--- src/rtl/nibble_adder_pkg.sv ---
// Shared definitions for the nibble-serial adder.
//   S_IDLE/S_RUN/S_DONE : 2-bit state codes
//   NIB_W               : datapath width of one serial step (bits)
//   state_t             : FSM state type built on the codes above
package nibble_adder_pkg;

  localparam int unsigned NIB_W = 4;

  localparam logic [1:0] S_IDLE = 2'd0;
  localparam logic [1:0] S_RUN  = 2'd1;
  localparam logic [1:0] S_DONE = 2'd2;

  typedef enum logic [1:0] {
    ST_IDLE = S_IDLE,
    ST_RUN  = S_RUN,
    ST_DONE = S_DONE
  } state_t;

endpackage

--- src/rtl/nibble_add4.sv ---
// Combinational 4-bit ripple-carry adder used as the single serial datapath.
//   a, b  : 4-bit addends
//   c_in  : carry in
//   s     : 4-bit sum
//   c_out : carry out of bit 3
module nibble_add4
  import nibble_adder_pkg::*;
(
  input  logic [NIB_W-1:0] a,
  input  logic [NIB_W-1:0] b,
  input  logic             c_in,
  output logic [NIB_W-1:0] s,
  output logic             c_out
);

  logic [NIB_W:0] c;

  assign c[0] = c_in;

  // One full adder per bit, carry rippling upward.
  for (genvar i = 0; i < NIB_W; i++) begin : g_fa
    assign s[i]   = a[i] ^ b[i] ^ c[i];
    assign c[i+1] = (a[i] & b[i]) | (a[i] & c[i]) | (b[i] & c[i]);
  end

  assign c_out = c[NIB_W];

endmodule

--- src/rtl/nibble_serial_adder.sv ---
// Multi-cycle WIDTH-bit adder that feeds one nibble per clock (LSB first)
// through a single 4-bit ripple adder, holding the carry in a flop.
//   clk, rst_n : clock, async active-low reset
//   start      : accept a, b, c_in when not busy (IDLE or DONE cycle)
//   a, b, c_in : operands and carry into nibble 0
//   busy       : high while nibbles are being processed
//   done       : one-cycle pulse when sum/c_out/ovf have just been updated
//   sum        : result of the last completed operation
//   c_out      : carry out of bit WIDTH-1
//   ovf        : signed overflow of the last completed operation
module nibble_serial_adder
  import nibble_adder_pkg::*;
#(
  parameter int unsigned WIDTH = 16
) (
  input  logic             clk,
  input  logic             rst_n,
  input  logic             start,
  input  logic [WIDTH-1:0] a,
  input  logic [WIDTH-1:0] b,
  input  logic             c_in,
  output logic             busy,
  output logic             done,
  output logic [WIDTH-1:0] sum,
  output logic             c_out,
  output logic             ovf
);

  localparam int unsigned NIB   = WIDTH / NIB_W;
  localparam int unsigned IDX_W = $clog2(NIB);
  localparam int unsigned ACC_W = WIDTH - NIB_W;
  localparam int unsigned LAST  = NIB - 1;

  state_t             state;
  logic [WIDTH-1:0]   a_r;
  logic [WIDTH-1:0]   b_r;
  logic               carry;
  logic [IDX_W-1:0]   idx;
  // Only the lower nibbles are stored; the top nibble goes straight to sum.
  logic [ACC_W-1:0]   acc_r;

  logic [NIB_W-1:0]   nib_a;
  logic [NIB_W-1:0]   nib_b;
  logic [NIB_W-1:0]   nib_s;
  logic               nib_co;
  logic               last;

  assign nib_a = a_r[NIB_W*idx +: NIB_W];
  assign nib_b = b_r[NIB_W*idx +: NIB_W];
  assign last  = (idx == IDX_W'(LAST));

  nibble_add4 u_add4 (
    .a     (nib_a),
    .b     (nib_b),
    .c_in  (carry),
    .s     (nib_s),
    .c_out (nib_co)
  );

  // Sequencer: operand capture, nibble stepping, result registers.
  always_ff @(posedge clk or negedge rst_n) begin
    if (!rst_n) begin
      state <= ST_IDLE;
      a_r   <= '0;
      b_r   <= '0;
      carry <= 1'b0;
      idx   <= '0;
      acc_r <= '0;
      busy  <= 1'b0;
      done  <= 1'b0;
      sum   <= '0;
      c_out <= 1'b0;
      ovf   <= 1'b0;
    end else begin
      done <= 1'b0;
      case (state)
        // DONE accepts a new request exactly like IDLE (back-to-back ops).
        ST_IDLE, ST_DONE: begin
          if (start) begin
            a_r   <= a;
            b_r   <= b;
            carry <= c_in;
            idx   <= '0;
            busy  <= 1'b1;
            state <= ST_RUN;
          end else begin
            busy  <= 1'b0;
            state <= ST_IDLE;
          end
        end

        ST_RUN: begin
          carry <= nib_co;
          idx   <= idx + IDX_W'(1);
          if (last) begin
            sum   <= {nib_s, acc_r};
            c_out <= nib_co;
            ovf   <= (a_r[WIDTH-1] == b_r[WIDTH-1]) &&
                     (nib_s[NIB_W-1] != a_r[WIDTH-1]);
            done  <= 1'b1;
            busy  <= 1'b0;
            state <= ST_DONE;
          end else begin
            acc_r[NIB_W*idx +: NIB_W] <= nib_s;
          end
        end

        default: begin
          busy  <= 1'b0;
          state <= ST_IDLE;
        end
      endcase
    end
  end

endmodule

--- config.mk ---
export PLATFORM = ihp-sg13g2
export DESIGN_NAME = nibble_serial_adder
export DESIGN_NICKNAME = d
export VERILOG_FILES = /design/src/rtl/nibble_adder_pkg.sv /design/src/rtl/nibble_add4.sv /design/src/rtl/nibble_serial_adder.sv
export SDC_FILE = /design/constraint.sdc
export NUM_CORES = 1
export LEC_CHECK = 0
export ABC_CLOCK_PERIOD_IN_PS = 1400
export CAP_MARGIN = 15
export CORE_UTILIZATION = 57
export CTS_BUF_LIST = sg13g2_buf_8
export CTS_CLUSTER_DIAMETER = 40
export DETAILED_ROUTE_END_ITERATION = 12
export DONT_BUFFER_PORTS = 1
export GPL_TIMING_DRIVEN = 0
export PLACE_DENSITY = 0.87
export RECOVER_POWER = 50
export SYNTH_ARGS = -nofsm -noshare
export SYNTH_HDL_FRONTEND = slang
export SYNTH_SLANG_ARGS = --single-unit
export TNS_END_PERCENT = 30
--- constraint.sdc ---
create_clock -name clk -period 1.4 [get_ports clk]
set_input_delay 0.07 -clock clk [delete_from_list [all_inputs] [get_ports clk]]
set_output_delay 0.07 -clock clk [all_outputs]
set_load 0.02 [all_outputs]
==> load_flow_metrics.sql <==
INSERT INTO impl_metrics (metric_group, metric, value, unit) VALUES
('status', 'run_status', 'complete, but fails checks', ''),
('status', 'violations', 'fanout limit, setup timing', ''),
('clock_network', 'cts_inserted_buffers', '17', ''),
('route', 'wirelength_per_cell', '32.0', 'µm'),
('route', 'detailedRoute.firstIterationViolations', '160', ''),
('setup_path', 'crit_path_cell_trace', 'buf_16, buf_1, mux4_1, buf_1, nand2b_1, a221oi_1, or4_1, nor2_2, mux2_1', ''),
('cells_and_area', 'post_layout_net_count', '327', ''),
('floorplanning', 'dieArea', '0.0179', 'mm²'),
('floorplanning', 'floorplan.tapcells', '0', ''),
('floorplanning', 'pin_count', '56', ''),
('synth', 'synthesis.area', '0.00555', 'mm²'),
('global_routing', 'number_of_global_route_vias_before_repair', '2065', ''),
('placed_design', 'port_buffers', '0', ''),
('clock_network', 'clock-root-buffer', 'sg13g2_buf_8', ''),
('sta', 'report.final.slew_viol_count', '0', ''),
('cells_and_area', 'fin_cells', '301', ''),
('setup_path', 'highest_fanout_seen_on_the_critical_path', '4', ''),
('placed_design', 'place.gp.congestion', '0.495', ''),
('sta', 'fin_worst_skew', '6.91', 'ps'),
('setup_path', 'critical-path-slowest-cell', 'sg13g2_mux4_1', ''),
('setup_path', 'critPathArrivalTime', '1670', 'ps'),
('route', 'finalWirelength', '9620', 'µm'),
('synth', 'mappedNetlistNets', '249', ''),
('route', 'drt.antenna.violating_nets', '0', ''),
('flow_run', 'maxCapViolCount', '0', ''),
('sta', 'final_min_period_over_clock_period', '1.12', ''),
('global_routing', 'first_pass_grt_wire_length', '14700', 'µm'),
('floorplanning', 'die_x', '134', 'µm'),
('synth', 'synth_top_cell_area_share', '0.601', ''),
('route', 'route.vias.total', '1956', ''),
('sta', 'timing.max_slew.rel_slack', '0.646', ''),
('cells_and_area', 'post_route_cells_drive_above_1_share', '0.136', ''),
('synth', 'postSynthCellCount', '213', ''),
('clock_network', 'tritoncts_clock_tree', 'done', ''),
('global_routing', 'grtUsageTotal', '0.0777', ''),
('floorplanning', 'die-height', '134', 'µm'),
('floorplanning', 'placeableCoreArea', '0.00925', 'mm²'),
('clock_network', 'cts_max_level', '4', ''),
('global_routing', 'antenna_violations_before_repair', '0', ''),
('sta', 'setup_repair_after_global_routing_missed_its_margin', 'true', ''),
('setup_path', 'max_stage_delay', '250', 'ps'),
('synth', 'syn_area_per_cell', '26.0', 'µm²'),
('sta', 'timing.final.crit_period', '1560', 'ps'),
('clock_network', 'clock_tree.buffer_depth', '2', ''),
('min_path', 'worst_hold_startpoint', 'start', ''),
('synth', 'synth-warning-count', '1', ''),
('clock_network', 'clk_latency', '230', 'ps'),
('placed_design', 'total_placed_cells_including_tap_cells', '220', ''),
('route', 'drt_pre_antenna_iters', '4', ''),
('setup_path', 'start_kind', 'flip-flop', ''),
('setup_path', 'worst-endpoint-required', '1500', 'ps'),
('setup_path', 'endpoint_kind', 'flip-flop', ''),
('sta', 'finalHoldViolations', '0', ''),
('setup_path', 'path_class', 'flip-flop to flip-flop', ''),
('floorplanning', 'floorplan.initialDensity', '0.599', ''),
('sta', 'worst-slew-pin-transition', '889', 'ps'),
('sta', 'setup_viol', '11', ''),
('clock_network', 'clk_pin_slew', '30', 'ps'),
('min_path', 'worst_min_path_class', 'input port to flip-flop', ''),
('clock_network', 'clkSinkCount', '68', ''),
('cells_and_area', 'area_growth', '23.6', '%'),
('synth', 'postSynthRegisterBits', '68', ''),
('sta', 'achievable-frequency', '639', 'MHz'),
('synth', 'synth.yosys.seq_area_share', '0.601', ''),
('sta', 'setup_ws', '-164', 'ps'),
('sta', 'fanout_violations', '2', ''),
('global_routing', 'grt.overflow.total', '0', ''),
('setup_path', 'rr_startpoint', 'idx[1]$_DFFE_PN0P_', ''),
('synth', 'synth_top_area_cell', 'sg13g2_dfrbpq_1', ''),
('setup_path', 'critical_path.most_common_cell', 'sg13g2_buf_1', ''),
('setup_path', 'critical_path.startpoint', 'idx[1]$_DFFE_PN0P_', ''),
('placed_design', 'dpl.hpwl', '6150', 'µm'),
('synth', 'netlist-cell-type-count', '27', ''),
('route', 'drcViolationCount', '0', ''),
('global_routing', 'grt_start_max_net_pins', '69', ''),
('cells_and_area', 'antennaDiodeCount', '0', ''),
('route', 'vias_per_cell', '6.50', ''),
('floorplanning', 'number_of_core_rows', '25', ''),
('synth', 'top_post_synthesis_cells_by_area', 'sg13g2_dfrbpq_1 (60%), sg13g2_mux2_1 (20%), sg13g2_mux4_1 (5.5%)', ''),
('sta', 'worst_hold_slack', '57.6', 'ps');
[layout by cell type (no fill, tap or decap), types with 3 or more instances in the layout]
master,count
sg13g2_buf_2,10
sg13g2_dlygate4sd3_1,33
sg13g2_dfrbpq_1,66
sg13g2_nor3_1,3
sg13g2_a21o_1,4
sg13g2_mux2_1,61
sg13g2_buf_1,19
sg13g2_o21ai_1,12
sg13g2_nand2b_1,5
sg13g2_xnor2_1,5
sg13g2_buf_8,21
sg13g2_mux4_1,8
sg13g2_nor2_1,4
sg13g2_nand2_1,6
sg13g2_inv_1,16
[cell type report]
class	instances	area, µm²
Fill cell	333	2400
Buffer	10	185
Multi-Input combinational cell	131	2060
Inverter	4	21.8
Sequential cell	68	3330
Clock buffer	17	401
Clock inverter	12	65.3
Timing Repair Buffer	59	782
[routing by layer]
metal | vias to the layer above | routed length (µm) | track usage | part of all wire
Metal2 | 901 | 5360 | 0.201 | 0.56
Metal4 | 0 | 253 | 0.000791 | 0.026
Metal1 | 1010 | - | - | -
Metal5 | - | 0 | 0 | 0
Metal3 | 45 | 4000 | 0.119 | 0.42
[metrics by stage]
step	setup slack, ps	util	cell area, µm²	TNS [ps]
3_5_place_dp	-605	0.605	5600	-11010
6_report	-164	0.741	6850	-1510
2_1_floorplan	-54.4	-	5550	-226
3_3_place_gp	-249	0.600	5550	-2870
4_1_cts	-193	0.735	6800	-1810
5_1_grt	-231	0.741	6850	-2490
[cells in the mapped netlist (all sizes together)]
library cell,count
a21o,4
a21oi,2
a221oi,2
a22oi,2
and2,2
and3,1
and4,1
buf,10
dfrbpq,68
inv,4
mux2,61
mux4,8
nand2,7
nand2b,5
nand3,1
nand4,1
nor2,6
nor2b,1
nor3,4
o21ai,12
or2,2
or4,2
xnor2,5
xor2,2
[worst paths after layout]
path | end | slack, ps | depth (start not counted)
worst max-delay path | acc_r[7]$_DFFE_PN0P_ | -160 | 9
worst min-delay path | idx[1]$_DFFE_PN0P_ | 60 | 2
worst max register to register | acc_r[7]$_DFFE_PN0P_ | -160 | 9
worst min register to register | acc_r[8]$_DFFE_PN0P_ | 320 | 1
max in group asynchronous | sum[4]$_DFFE_PN0P_ | 540 | 1
min in group asynchronous | a_r[6]$_DFFE_PN0P_ | 810 | 1
[state kept, by name, summed over array words and instances, names as in the netlist, 2 cells and up]
register / flops
sum: 16
acc_r: 12
a_r: 16
b_r: 16
idx: 2
[what timing repair did]
item                                    4_1_cts  5_1_grt
resized for setup                            17       10
pin swaps                                     9       12
endpoints found under the setup margin       30       46
setup buffers                                15        4
hold endpoints to repair                    101       68
hold buffers                                 33        1
[cell families (layout without fill, tap and decap cells)]
logic type / after synthesis / in the layout / synth area share
xor+xnor: 7 / 7 / 0.0183
buf+inv: 14 / 102 / 0.0311
flops: 68 / 68 / 0.601
simple gates: 33 / 33 / 0.0543
mux: 69 / 69 / 0.255
compound gates: 22 / 22 / 0.0412
[worst max-delay path: cells and delay by family (launching register included)]
family | cells | cell delay [ps]
DFF | 1 | 200
buffers and inverters | 3 | 280
muxes | 2 | 370
and+or+nand+nor | 3 | 380
AOI/OAI and AO/OA | 1 | 220
Power is not shown: default switching activity piles up to over one toggle a cycle in this logic, so the estimate is an artifact.
